$ cat src/rtl/main_memory_pkg.sv
// Shared types and default constants for the main memory model.
// State encoding is fixed so waveforms line up with the cache controller's view.
package main_memory_pkg;

    typedef enum logic [1:0] {
        IDLE  = 2'd0,
        FETCH = 2'd1,
        READY = 2'd2
    } mem_state_t;

    localparam int MEM_LATENCY     = 4;
    localparam int MEM_BLOCK_WORDS = 4;

endpackage

$ cat src/rtl/main_memory_if.sv
// Cache-controller <-> main-memory miss bus: level read request in, wide block out.
interface main_memory_if
    import main_memory_pkg::*;
#(
    parameter int DATA_W      = 32,
    parameter int ADDR_W      = 15,
    parameter int BLOCK_WORDS = MEM_BLOCK_WORDS
);
    logic                          read;
    logic [ADDR_W-1:0]             addr;
    logic                          mem_ready;
    logic [BLOCK_WORDS*DATA_W-1:0] block_data;
    logic                          busy;

    modport master (
        output read,
        output addr,
        input  mem_ready,
        input  block_data,
        input  busy
    );

    modport slave (
        input  read,
        input  addr,
        output mem_ready,
        output block_data,
        output busy
    );
endinterface

$ cat src/rtl/mem_latency_counter.sv
// Loadable down-counter that times the FETCH phase; reloads to LATENCY-1 and
// holds at zero so the FSM can wait for the access to mature.
module mem_latency_counter
    import main_memory_pkg::*;
#(
    parameter int LATENCY = MEM_LATENCY
) (
    input  logic clk,
    input  logic rst,
    input  logic load,
    input  logic en,
    output logic zero
);
    localparam int CNT_W = (LATENCY > 1) ? $clog2(LATENCY) : 1;
    localparam logic [CNT_W-1:0] LOAD_VAL = CNT_W'(LATENCY - 1);

    logic [CNT_W-1:0] r_cnt;

    always_ff @(posedge clk) begin
        if (rst) begin
            r_cnt <= '0;
        end else if (load) begin
            r_cnt <= LOAD_VAL;
        end else if (en && (r_cnt != '0)) begin
            r_cnt <= r_cnt - 1'b1;
        end
    end

    assign zero = (r_cnt == '0);
endmodule

$ cat src/rtl/main_memory.sv
// Block-organised read-only main memory: returns an aligned block LATENCY+1 cycles
// after a read request. Define MAIN_MEMORY_STATS_EN to add the access_count port.
module main_memory
    import main_memory_pkg::*;
#(
    parameter int DATA_W      = 32,
    parameter int ADDR_W      = 15,
    parameter int BLOCK_WORDS = MEM_BLOCK_WORDS,
    parameter int LATENCY     = MEM_LATENCY
) (
    input  logic         clk,
    input  logic         rst,
    main_memory_if.slave bus
`ifdef MAIN_MEMORY_STATS_EN
    ,
    output logic [15:0]  access_count
`endif
);
    localparam logic [ADDR_W-1:0] OFFSET_MASK = ADDR_W'(BLOCK_WORDS - 1);

    mem_state_t                    r_state;
    mem_state_t                    w_state_next;
    logic [ADDR_W-1:0]             r_base;
    logic [BLOCK_WORDS*DATA_W-1:0] r_block_data;
    logic [BLOCK_WORDS*DATA_W-1:0] w_block_words;
    logic                          w_cnt_load;
    logic                          w_cnt_en;
    logic                          w_cnt_zero;
    logic                          w_capture;

    // The array holds mem[i] = i and has no write path, so each word is its own
    // zero-extended address.
    function automatic logic [DATA_W-1:0] mem_word(input logic [ADDR_W-1:0] a);
        return DATA_W'(a);
    endfunction

    generate
        for (genvar gi = 0; gi < BLOCK_WORDS; gi++) begin : g_block_word
            assign w_block_words[gi*DATA_W +: DATA_W] = mem_word(r_base + ADDR_W'(gi));
        end
    endgenerate

    mem_latency_counter #(
        .LATENCY (LATENCY)
    ) u_latency (
        .clk  (clk),
        .rst  (rst),
        .load (w_cnt_load),
        .en   (w_cnt_en),
        .zero (w_cnt_zero)
    );

    always_comb begin
        w_state_next = r_state;
        w_cnt_load   = 1'b0;
        w_cnt_en     = 1'b0;
        w_capture    = 1'b0;
        case (r_state)
            IDLE: begin
                if (bus.read) begin
                    w_state_next = FETCH;
                    w_cnt_load   = 1'b1;
                end
            end
            FETCH: begin
                // Dropping read mid-fetch abandons the access without a pulse.
                if (!bus.read) begin
                    w_state_next = IDLE;
                end else if (w_cnt_zero) begin
                    w_state_next = READY;
                    w_capture    = 1'b1;
                end else begin
                    w_cnt_en = 1'b1;
                end
            end
            READY:   w_state_next = IDLE;
            default: w_state_next = IDLE;
        endcase
    end

    always_ff @(posedge clk) begin
        if (rst) begin
            r_state      <= IDLE;
            r_base       <= '0;
            r_block_data <= '0;
        end else begin
            r_state <= w_state_next;
            if (r_state == IDLE && bus.read) begin
                r_base <= bus.addr & ~OFFSET_MASK;
            end
            if (w_capture) begin
                r_block_data <= w_block_words;
            end
        end
    end

`ifdef MAIN_MEMORY_STATS_EN
    logic [15:0] r_access_count;

    always_ff @(posedge clk) begin
        if (rst) begin
            r_access_count <= '0;
        end else if (w_capture) begin
            r_access_count <= r_access_count + 16'd1;
        end
    end

    assign access_count = r_access_count;
`endif

    assign bus.mem_ready  = (r_state == READY);
    assign bus.busy       = (r_state != IDLE);
    assign bus.block_data = r_block_data;
endmodule

$ cat src/flat_wrapper.sv
// flat-port wrapper written by rule: the top's interface ports become plain ports
module main_memory_flat import main_memory_pkg::*;
#(
    parameter int DATA_W      = 32,
    parameter int ADDR_W      = 15,
    parameter int BLOCK_WORDS = MEM_BLOCK_WORDS,
    parameter int LATENCY     = MEM_LATENCY
)
  (clk, rst, bus_read, bus_addr, bus_mem_ready, bus_block_data, bus_busy);
  main_memory_if #(.DATA_W(DATA_W), .ADDR_W(ADDR_W), .BLOCK_WORDS(BLOCK_WORDS)) bus_i ();
  input  logic clk;
  input  logic rst;
  input wire logic [$bits(bus_i.read)-1:0] bus_read;
  input wire logic [$bits(bus_i.addr)-1:0] bus_addr;
  output wire logic [$bits(bus_i.mem_ready)-1:0] bus_mem_ready;
  output wire logic [$bits(bus_i.block_data)-1:0] bus_block_data;
  output wire logic [$bits(bus_i.busy)-1:0] bus_busy;
  assign bus_i.read = bus_read;
  assign bus_i.addr = bus_addr;
  assign bus_mem_ready = bus_i.mem_ready;
  assign bus_block_data = bus_i.block_data;
  assign bus_busy = bus_i.busy;
  main_memory #(.DATA_W(DATA_W), .ADDR_W(ADDR_W), .BLOCK_WORDS(BLOCK_WORDS), .LATENCY(LATENCY)) u_core (.clk(clk), .rst(rst), .bus(bus_i));
endmodule
$ cat config.mk
export PLATFORM = asap7
export DESIGN_NAME = main_memory_flat
export DESIGN_NICKNAME = d
export VERILOG_FILES = /design/src/rtl/main_memory_pkg.sv /design/src/rtl/main_memory_if.sv /design/src/rtl/mem_latency_counter.sv /design/src/rtl/main_memory.sv /design/src/flat_wrapper.sv
export SDC_FILE = /design/constraint.sdc
export NUM_CORES = 1
export LEC_CHECK = 0
export ABC_CLOCK_PERIOD_IN_PS = 447
export BUFFER_PORTS_ARGS = -buffer_cell BUFx4_ASAP7_75t_R
export CORE_ASPECT_RATIO = 1.4
export CORE_MARGIN = 1.5
export CORE_UTILIZATION = 47
export CORNER = BC
export DETAILED_ROUTE_END_ITERATION = 6
export PLACE_DENSITY_LB_ADDON = 0.05
export SLEW_MARGIN = 20
export SYNTH_ARGS = -nofsm -noshare
export SYNTH_HDL_FRONTEND = slang
export SYNTH_SLANG_ARGS = --single-unit
export TNS_END_PERCENT = 10
$ cat constraint.sdc
# times in ps, capacitances in fF
create_clock -name clk -period 447 [get_ports clk]
set_input_delay 89.4 -clock clk [delete_from_list [all_inputs] [get_ports clk]]
set_output_delay 89.4 -clock clk [all_outputs]
set_load 10 [all_outputs]
==> results of run 1 <==
## power by group through the flow
| stage | logic (uW) | registers, uW | clock network, uW |
|---|---|---|---|
| after floorplan | 127 | 121 | 0 |
| after global placement | 125 | 122 | 0 |
| after detailed placement | 125 | 122 | 0 |
| after CTS | 125 | 118 | 65.1 |
| after global routing | 129 | 119 | 68.6 |
| final | 125 | 118 | 63.7 |
## worst max-delay path: stages, from the launching register on
cell      delay (ps)
DFFHQNx1          87
NOR2x1            21
BUFx4             31
## cells by family (layout without fill, tap and decap cells)
| logic type | Yosys count | after routing | share of synthesized area (%) |
|---|---|---|---|
| buffers and inverters | 144 | 99 | 37.7 |
| other | 1 | 72 | 0.158 |
| AND/OR/NAND/NOR | 35 | 35 | 12.3 |
| flip-flops | 31 | 31 | 32.7 |
| AO/OA/AOI/OAI | 31 | 31 | 17.1 |
## sequential cells by signal, indices dropped and copies added (netlist names)
signal	cells
u_core.r_state	2
u_core.r_base	13
u_core.u_latency.r_cnt	2
u_core.bus.block_data	14
## through the flow
step,instances,worst slack [ps]
finish,334,179
global placement,326,212
floorplan,313,244
detailed placement,326,213
global route,334,170
CTS,334,178
## layout make-up
type / count / area share (%)
Tie cell: 72 / 10.1
Sequential cell: 31 / 29.0
Tap cell: 66 / 6.18
Inverter: 18 / 2.53
Multi-Input combinational cell: 66 / 26.1
Timing Repair Buffer: 73 / 23.9
Clock buffer: 8 / 2.15
## metal layers
layer / vias to the layer above / track usage [%] / wire length (um)
M1: 647 / - / -
M2: 796 / 11.7 / 223
M3: 167 / 9.46 / 218
M4: 63 / 4.30 / 87
M5: 0 / 3.44 / 48
M6: 0 / 0 / 0
M7: - / 0 / 0
## final timing paths
path	start	to	slack, ps	depth (start not counted)
setup / recovery	u_core.r_state[1]$_SDFFE_PP0P_	bus_mem_ready	179	2
hold reg to reg	u_core.bus.block_data[97]$_SDFFE_PP0P_	u_core.bus.block_data[97]$_SDFFE_PP0P_	36	1
hold / removal	u_core.bus.block_data[97]$_SDFFE_PP0P_	u_core.bus.block_data[97]$_SDFFE_PP0P_	36	1
setup reg to reg	u_core.r_state[1]$_SDFFE_PP0P_	u_core.bus.block_data[101]$_SDFFE_PP0P_	234	3
## placed cells by master, fill, tap and decap left out, drive strengths merged
cell type / n
BUF: 81
TIELO: 72
NAND2: 16
NOR3: 1
AOI221: 13
OA211: 14
AO21: 1
OAI21: 1
OR4: 1
AOI21: 2
DFFHQN: 31
NOR2: 2
NAND3: 1
AND3: 14
INV: 18
==> results.py, run 1 <==
metrics = {
    "finish": {
        "multiInputGateArea_um2": 8.14,
        "area_delta_synth_final_pct": 12.8,
        "drive_gt1_share_pct": 36.2,
        "fin_area_um2": 31.2,
        "final_nets": 285,
        "fillers": 342,
        "finish.utilization_pct": 54.4,
        "seq_area_um2": 9.04,
        "antenna_cells_inserted": 0,
    },
    "yosys": {
        "synth_top_cells_by_area": "DFFHQNx1 33%, BUFx2 32%, AOI221x1 9.6%",
        "seq_total_area_yosys_pct": 32.7,
        "post_synthesis_sequential_element_count": 31,
        "ys_async_sr_fraction_pct": 0,
        "synth-main-ff-cell": "DFFHQNx1",
        "yosys_warnings": 1,
        "synthesis.instances": 242,
        "yosys.cell_count.top_type": "BUFx2",
        "synth_largest_type_area_fraction_pct": 32.7,
        "ys_top_cells_by_count": "120 x BUFx2, 31 x DFFHQNx1, 18 x INVx1, 15 x NAND2x1",
        "yosys.area.top_type": "DFFHQNx1",
        "netlist_area_pre_place_um2": 27.6,
        "post_synth_num_cell_types": 19,
        "syn_area_per_cell_um2": 0.114,
    },
    "global_routing": {
        "grt_max_degree": 28,
        "grt.overflow.total": 0,
        "global_route_wire_length_before_repair_um": 838,
        "first_global_vias": 1623,
        "overall_routing_resource_usage_pct": 5.77,
    },
    "detailed_routing": {
        "routed_wl_um": 577,
        "first_pass_iters": 2,
        "ant_nets": 0,
        "first_iter_violations": 9,
        "drcViolationCount": 0,
        "vias": 1673,
        "vias_per_cell": 5.01,
        "route.detailed.wl_per_inst_um": 1.73,
    },
    "setup_path": {
        "setup.worst_path.class": "reg -> out",
        "crit_required_ps": 358,
        "endpoint_kind": "output port",
        "critPathLaunchType": "flip-flop",
        "timing.critical_path.fanout_max": 17,
        "crit_arrival_ps": 178,
    },
    "power": {
        "pwr-share-comb_pct": 40.7,
        "max-vdd-ir-drop_mv": 1.73,
        "switching_share_pct": 44.8,
        "power.density_cell_area_nw_per_um2": 9860,
        "totalPowerFinal_uw": 307,
        "power_leakage_uw": 0.0170,
        "cellInternalPower_uw": 170,
        "power.clock.fraction_pct": 20.7,
        "power.switching_uw": 138,
        "fraction_of_power_consumed_by_sequential_logic_pct": 38.5,
    },
    "timing": {
        "largest_clock_skew_in_the_final_design_ps": 3.34,
        "setup_viol_count_final": 0,
        "timing.final.max_slew_violations": 0,
        "maxSlewHeadroom_pct": 63.8,
        "timing.final.crit_period_ps": 268,
        "timing.final.hold_violations": 0,
        "hold_ws_ps": 36.4,
        "fmaxAchievable_mhz": 3730,
        "worst_pin_slew_ps": 116,
        "total_negative_setup_slack_ps": 0,
        "min_period_over_period_pct": 59.9,
        "rsz_0062_raised_after_global_routing": "false",
    },
    "clock_tree": {
        "clock_tree.root_cell": "BUFx2",
        "post_cts_resized": 0,
        "worst_skew_pair.late_latency_ps": 37,
        "tritoncts": "done",
        "ctsHoldBuffers": 0,
        "cts_buffer_depth": 2,
        "htree_num_levels": 2,
        "number_of_clock_buffers_inserted_by_tritoncts": 5,
        "clock_input_transition_at_the_sequential_cells_of_the_worst_setup_and_hold_paths_ps": 20,
        "post_cts_setup_buffers": 0,
        "clock_sink_count": 31,
    },
    "floorplanning": {
        "initial_core_util_pct": 48.3,
        "die_h_um": 12.1,
        "floorplan_die_area_um2": 114,
        "die_width_um": 9.48,
        "placement_rows": 33,
        "core_area_um2": 57.3,
        "ports": 148,
    },
    "placed_design": {
        "placement.io_buffers": 73,
        "dp_hpwl_um": 481,
        "post_dp_cell_area_um2": 30.5,
        "gp_routability_congestion": 0.492,
    },
    "status": {
        "outcome": "finished, final reports clean",
    },
    "job": {
        "cap_violations": 0,
    },
    "worst_hold_path": {
        "hp-class": "reg -> reg",
    },
}
Power figures use the tool's default switching activity.
==> inputs of run 2 (changes only) <==
- ABC_CLOCK_PERIOD_IN_PS: 447 -> 266
- CORE_UTILIZATION: 47 -> 44
- clock period: 447 -> 266 ps (I/O delays scaled with it)
==> results.py, run 2 (synthesized netlist as in run 1, its figures left out) <==
metrics = {
    "setup_path": {
        "critPathLaunchType": "flip-flop",
        "worstPathCellList": "NOR2x1 -> BUFx4",
        "crit_path_top_delay_cell": "DFFHQNx1",
        "timing.critical_path.fanout_max": 10,
        "endpoint_kind": "output port",
        "critical-path-max-stage-delay_ps": 72,
        "critPathTopFamily": "flip-flops",
        "critical_path_buf_inv_count": 1,
        "setup.worst_path.class": "reg -> out",
        "crit_required_ps": 213,
        "crit_arrival_ps": 161,
    },
    "clock_tree": {
        "clock_input_transition_at_the_sequential_cells_of_the_worst_setup_and_hold_paths_ps": 23,
        "post_cts_setup_buffers": 0,
        "cts_buffer_depth": 2,
        "clock_sink_count": 31,
        "worst_skew_pair.late_latency_ps": 37,
        "tritoncts": "done",
        "clock_tree.root_cell": "BUFx2",
        "post_cts_resized": 0,
        "htree_num_levels": 2,
        "number_of_clock_buffers_inserted_by_tritoncts": 5,
        "ctsHoldBuffers": 0,
    },
    "detailed_routing": {
        "vias_per_cell": 4.99,
        "routed_wl_um": 570,
        "ant_nets": 0,
        "vias": 1680,
        "first_pass_iters": 2,
        "drcViolationCount": 0,
        "route.detailed.wl_per_inst_um": 1.69,
        "first_iter_violations": 44,
    },
    "power": {
        "max-vdd-ir-drop_mv": 2.98,
        "power_leakage_uw": 0.0172,
        "power.density_cell_area_nw_per_um2": 16500,
    },
    "placed_design": {
        "placement.io_buffers": 73,
        "dp_hpwl_um": 480,
        "post_dp_cell_area_um2": 30.6,
        "post-place-cells": 329,
        "gp_routability_congestion": 0.496,
    },
    "timing": {
        "maxSlewHeadroom_pct": 66.7,
        "fmaxAchievable_mhz": 4670,
        "timing.final.max_slew_violations": 0,
        "largest_clock_skew_in_the_final_design_ps": 3.53,
        "timing.final.hold_violations": 0,
        "total_negative_setup_slack_ps": 0,
        "setup_viol_count_final": 0,
        "worst_pin_slew_ps": 106,
        "rsz_0062_raised_after_global_routing": "false",
        "timing.final.crit_period_ps": 214,
        "min_period_over_period_pct": 80.5,
    },
    "floorplanning": {
        "floorplan_die_area_um2": 120,
        "placement_rows": 34,
        "ports": 148,
        "core_area_um2": 61.0,
        "initial_core_util_pct": 45.3,
        "die_width_um": 9.70,
        "die_h_um": 12.4,
    },
    "finish": {
        "drive_gt1_share_pct": 36.4,
        "largest_reg_flops": 14,
        "layout_commonest_cell": "BUFx4",
        "final_nets": 286,
        "mostFrequentLayoutCells": "73 x BUFx4, 72 x TIELOx1, 31 x DFFHQNx1, 18 x INVx1, 15 x NAND2x1",
        "final_cell_count_no_fill": 337,
        "fin_area_um2": 31.3,
        "antenna_cells_inserted": 0,
        "finish.utilization_pct": 51.3,
        "area_delta_synth_final_pct": 13.3,
    },
    "global_routing": {
        "overall_routing_resource_usage_pct": 5.71,
        "grt.m2_usage_pct": 13.2,
        "grt_max_degree": 28,
        "grt_m3_use_pct": 7.96,
        "gr-usage-m4_pct": 4.27,
        "first_global_vias": 1610,
        "busiest_layer": "M2",
        "grt.overflow.total": 0,
        "global_route_wire_length_before_repair_um": 877,
    },
    "status": {
        "outcome": "finished, final reports clean",
    },
    "worst_hold_path": {
        "hp-class": "in -> reg",
    },
    "job": {
        "cap_violations": 0,
    },
}
==> run 2: cell count changes in the layout (fill, tap and decap cells not counted) <==
cell	change
BUFx3	+1
==> run 2: area by class of cell <==
cell class | count | area (um2)
clock buffers | 8 | 0.671
fillers | 347 | 29.7
inverters | 18 | 0.787
multi-input cells | 66 | 8.14
flip-flops and latches | 31 | 9.04
well taps | 68 | 1.98
tie cells | 72 | 3.15
repair buffers | 74 | 7.54
==> run 2: per-stage QoR <==
stage	hold WS [ps]	total power, uW	setup slack, ps
global route	35.0	530	44.5
global placement	36.6	415	68.8
CTS	36.2	518	52.4
detailed placement	37.0	415	67.6
finish	35.6	517	51.8
floorplan	35.3	416	99.3
==> run 2: final timing paths <==
check,from,end,slack (ps),cells past startpoint
worst max register to register,u_core.r_state[1]$_SDFFE_PP0P_,u_core.bus.block_data[106]$_SDFFE_PP0P_,70,3
worst max-delay path,u_core.r_state[1]$_SDFFE_PP0P_,bus_mem_ready,52,2
worst min register to register,u_core.bus.block_data[97]$_SDFFE_PP0P_,u_core.bus.block_data[97]$_SDFFE_PP0P_,37,1
worst min-delay path,rst,u_core.u_latency.r_cnt[1]$_SDFFE_PP0P_,36,2
==> run 2: metal layers <==
layer,wire [um],vias up
M3,193,175
M1,-,648
M2,239,799
M7,0,-
M5,52,0
M4,85,58
M6,0,0
==> run 2: where the power goes <==
part           switching (uW)  internal (uW)  leakage [uW]
Clock                    59.3           48.0      0.000435
Combinational             163           47.7        0.0117
Sequential               9.10            189       0.00503
==> run 2: worst reg2reg max path, stage by stage, from the launching register on <==
cell and delay [ps]:
DFFHQNx1 72, NAND2x2 20, OR4x1 67, AOI221x1 24
==> inputs of run 3 (changes only) <==
- ABC_AREA: unset -> 1
- ABC_CLOCK_PERIOD_IN_PS: 266 -> 200
- CORE_UTILIZATION: 44 -> 45
- clock period: 266 -> 200 ps (I/O delays scaled with it)
==> results.py, run 3 <==
metrics = {
    "status": {
        "outcome": "finished, final reports clean",
    },
    "job": {
        "cap_violations": 0,
    },
    "yosys": {
        "yosys_warnings": 1,
        "ys_async_sr_fraction_pct": 0,
        "synthesis.instances": 282,
        "synth_largest_type_area_fraction_pct": 29.4,
        "ys_top_cells_by_count": "118 x BUFx2, 31 x DFFHQNx1, 29 x AOI21x1, 29 x INVx1, 28 x NAND2x1",
        "synth-main-ff-cell": "DFFHQNx1",
        "post_synth_num_cell_types": 21,
        "syn_area_per_cell_um2": 0.109,
        "post_synthesis_sequential_element_count": 31,
        "yosys.cell_count.top_type": "BUFx2",
        "yosys.area.top_type": "DFFHQNx1",
        "seq_total_area_yosys_pct": 29.4,
        "synth_top_cells_by_area": "DFFHQNx1 29%, BUFx2 28%, AOI21x1 11%",
        "netlist_area_pre_place_um2": 30.8,
    },
    "clock_tree": {
        "clock_input_transition_at_the_sequential_cells_of_the_worst_setup_and_hold_paths_ps": 20,
        "clock_sink_count": 31,
        "post_cts_resized": 0,
        "ctsHoldBuffers": 0,
        "post_cts_setup_buffers": 0,
        "worst_skew_pair.late_latency_ps": 36,
        "tritoncts": "done",
        "htree_num_levels": 2,
        "clock_tree.root_cell": "BUFx2",
        "cts_buffer_depth": 2,
        "number_of_clock_buffers_inserted_by_tritoncts": 5,
    },
    "detailed_routing": {
        "vias": 1784,
        "routed_wl_um": 585,
        "route.detailed.wl_per_inst_um": 1.54,
        "drcViolationCount": 0,
        "route.layer.m2.wl_um": 233,
        "first_iter_violations": 16,
        "m4RoutedLength_um": 74,
        "wl_m3_um": 231,
        "first_pass_iters": 2,
        "ant_nets": 0,
        "vias_per_cell": 4.69,
    },
    "finish": {
        "mostFrequentLayoutCells": "73 x BUFx4, 72 x TIELOx1, 31 x DFFHQNx1, 29 x INVx1, 29 x AOI21x1",
        "layout_commonest_cell": "BUFx4",
        "fillers": 405,
        "fin_area_um2": 34.6,
        "area_delta_synth_final_pct": 12.2,
        "drive_gt1_share_pct": 29.0,
        "largest_reg_flops": 14,
        "final_nets": 329,
        "antenna_cells_inserted": 0,
    },
    "power": {
        "max-vdd-ir-drop_mv": 3.67,
        "power_leakage_uw": 0.0205,
        "power.density_cell_area_nw_per_um2": 16800,
    },
    "global_routing": {
        "grt_max_degree": 32,
        "overall_routing_resource_usage_pct": 5.58,
        "first_global_vias": 1716,
        "global_route_wire_length_before_repair_um": 906,
        "grt.overflow.total": 0,
    },
    "setup_path": {
        "critPathLaunchType": "flip-flop",
        "critPathCapture": "bus_mem_ready",
        "setup.worst_path.class": "reg -> out",
        "timing.critical_path.fanout_max": 4,
        "startpoint": "u_core.r_state[0]$_SDFFE_PP0P_",
        "crit_arrival_ps": 146,
        "regToRegEndpoint": "u_core.r_base[12]$_SDFFE_PP0P_",
        "crit_required_ps": 160,
        "r2r_start": "u_core.r_state[1]$_SDFFE_PP0P_",
        "worst-r2r-setup-slack_ps": 30,
        "endpoint_kind": "output port",
        "r2r_depth": 5,
    },
    "timing": {
        "timing.final.hold_violations": 0,
        "setup_viol_count_final": 0,
        "fmaxAchievable_mhz": 5380,
        "maxSlewHeadroom_pct": 76.1,
        "total_negative_setup_slack_ps": 0,
        "timing.final.crit_period_ps": 186,
        "worst_pin_slew_ps": 76.5,
        "timing.final.max_slew_violations": 0,
        "min_period_over_period_pct": 92.9,
        "rsz_0062_raised_after_global_routing": "false",
        "largest_clock_skew_in_the_final_design_ps": 2.28,
    },
    "floorplanning": {
        "floorplan_die_area_um2": 128,
        "placement_rows": 35,
        "core_area_um2": 65.8,
        "die_width_um": 9.99,
        "die_h_um": 12.8,
        "ports": 148,
        "initial_core_util_pct": 46.8,
    },
    "worst_hold_path": {
        "hp-class": "in -> reg",
    },
    "placed_design": {
        "dp_hpwl_um": 499,
        "placement.io_buffers": 73,
        "post_dp_cell_area_um2": 34.1,
        "gp_routability_congestion": 0.488,
    },
}
run 3: cell count changes in the layout (fill, tap and decap cells not counted), moves of 2 or more:
| cell | before | now |
|---|---|---|
| AND3x1 | 14 | 0 |
| AOI21x1 | 2 | 29 |
| AOI221x1 | 13 | 0 |
| BUFx4f | 2 | 0 |
| INVx1 | 18 | 29 |
| INVx2 | 0 | 2 |
| NAND2x1 | 15 | 28 |
| NAND3x1 | 0 | 14 |
| NOR2x2 | 0 | 2 |
| OA211x2 | 14 | 1 |
| OAI21x1 | 1 | 13 |
run 3: routing by layer:
metal,part of all wire [%],vias up,track usage [%]
M7,0,-,0
M1,-,732,-
M3,39,162,9.24
M4,13,67,3.31
M6,0,0,0
M5,7.9,0,3.13
M2,40,823,12.1
run 3: worst min-delay path by stage:
stage | cells past startpoint | end | slack (ps) | start
floorplan | 1 | u_core.bus.block_data[97]$_SDFFE_PP0P_ | 35 | u_core.bus.block_data[97]$_SDFFE_PP0P_
global placement | 1 | u_core.bus.block_data[97]$_SDFFE_PP0P_ | 37 | u_core.bus.block_data[97]$_SDFFE_PP0P_
detailed placement | 1 | u_core.bus.block_data[97]$_SDFFE_PP0P_ | 37 | u_core.bus.block_data[97]$_SDFFE_PP0P_
CTS | 3 | u_core.r_base[10]$_SDFFE_PP0P_ | 22 | bus_addr[10]
global route | 3 | u_core.r_base[9]$_SDFFE_PP0P_ | 20 | bus_addr[9]
finish | 3 | u_core.r_base[10]$_SDFFE_PP0P_ | 23 | bus_addr[10]
run 3: metrics by stage:
stage / setup WS (ps) / cells / utilization, % / hold WS, ps / power [uW]
detailed placement: 35.1 / 374 / 51.8 / 36.7 / 475
floorplan: 47.7 / 353 / - / 35.4 / 493
global route: 6.55 / 380 / 52.5 / 20.3 / 599
finish: 14.1 / 380 / 52.5 / 23.2 / 581
CTS: 12.4 / 380 / 52.5 / 21.9 / 584
global placement: 35.5 / 374 / 51.8 / 36.7 / 475
run 3: area by class of cell:
class / count / area, um2 / area share [%]
Timing Repair Buffer: 75 / 7.63 / 22.1
Clock buffer: 6 / 0.437 / 1.27
Sequential cell: 31 / 9.04 / 26.2
Tap cell: 70 / 2.04 / 5.91
Multi-Input combinational cell: 94 / 10.8 / 31.2
Tie cell: 72 / 3.15 / 9.11
Inverter: 32 / 1.47 / 4.26
run 3: report_power, final:
part / switching, uW / total (uW) / internal, uW
Sequential: 4.69 / 249 / 244
Clock: 73.7 / 114 / 40.2
Combinational: 186 / 219 / 33.2
run 3: logic make-up after synthesis:
| kind of cell | synth area share, % |
|---|---|
| other | 0.142 |
| buffers and inverters | 35.5 |
| flip-flops | 29.4 |
| AO/OA/AOI/OAI | 16.9 |
| AND/OR/NAND/NOR | 18.2 |
run 3: critical path, stage by stage, from the launching register on:
cell and delay [ps]:
DFFHQNx1 53, INVx2 19, NOR2x1 9, BUFx4 27
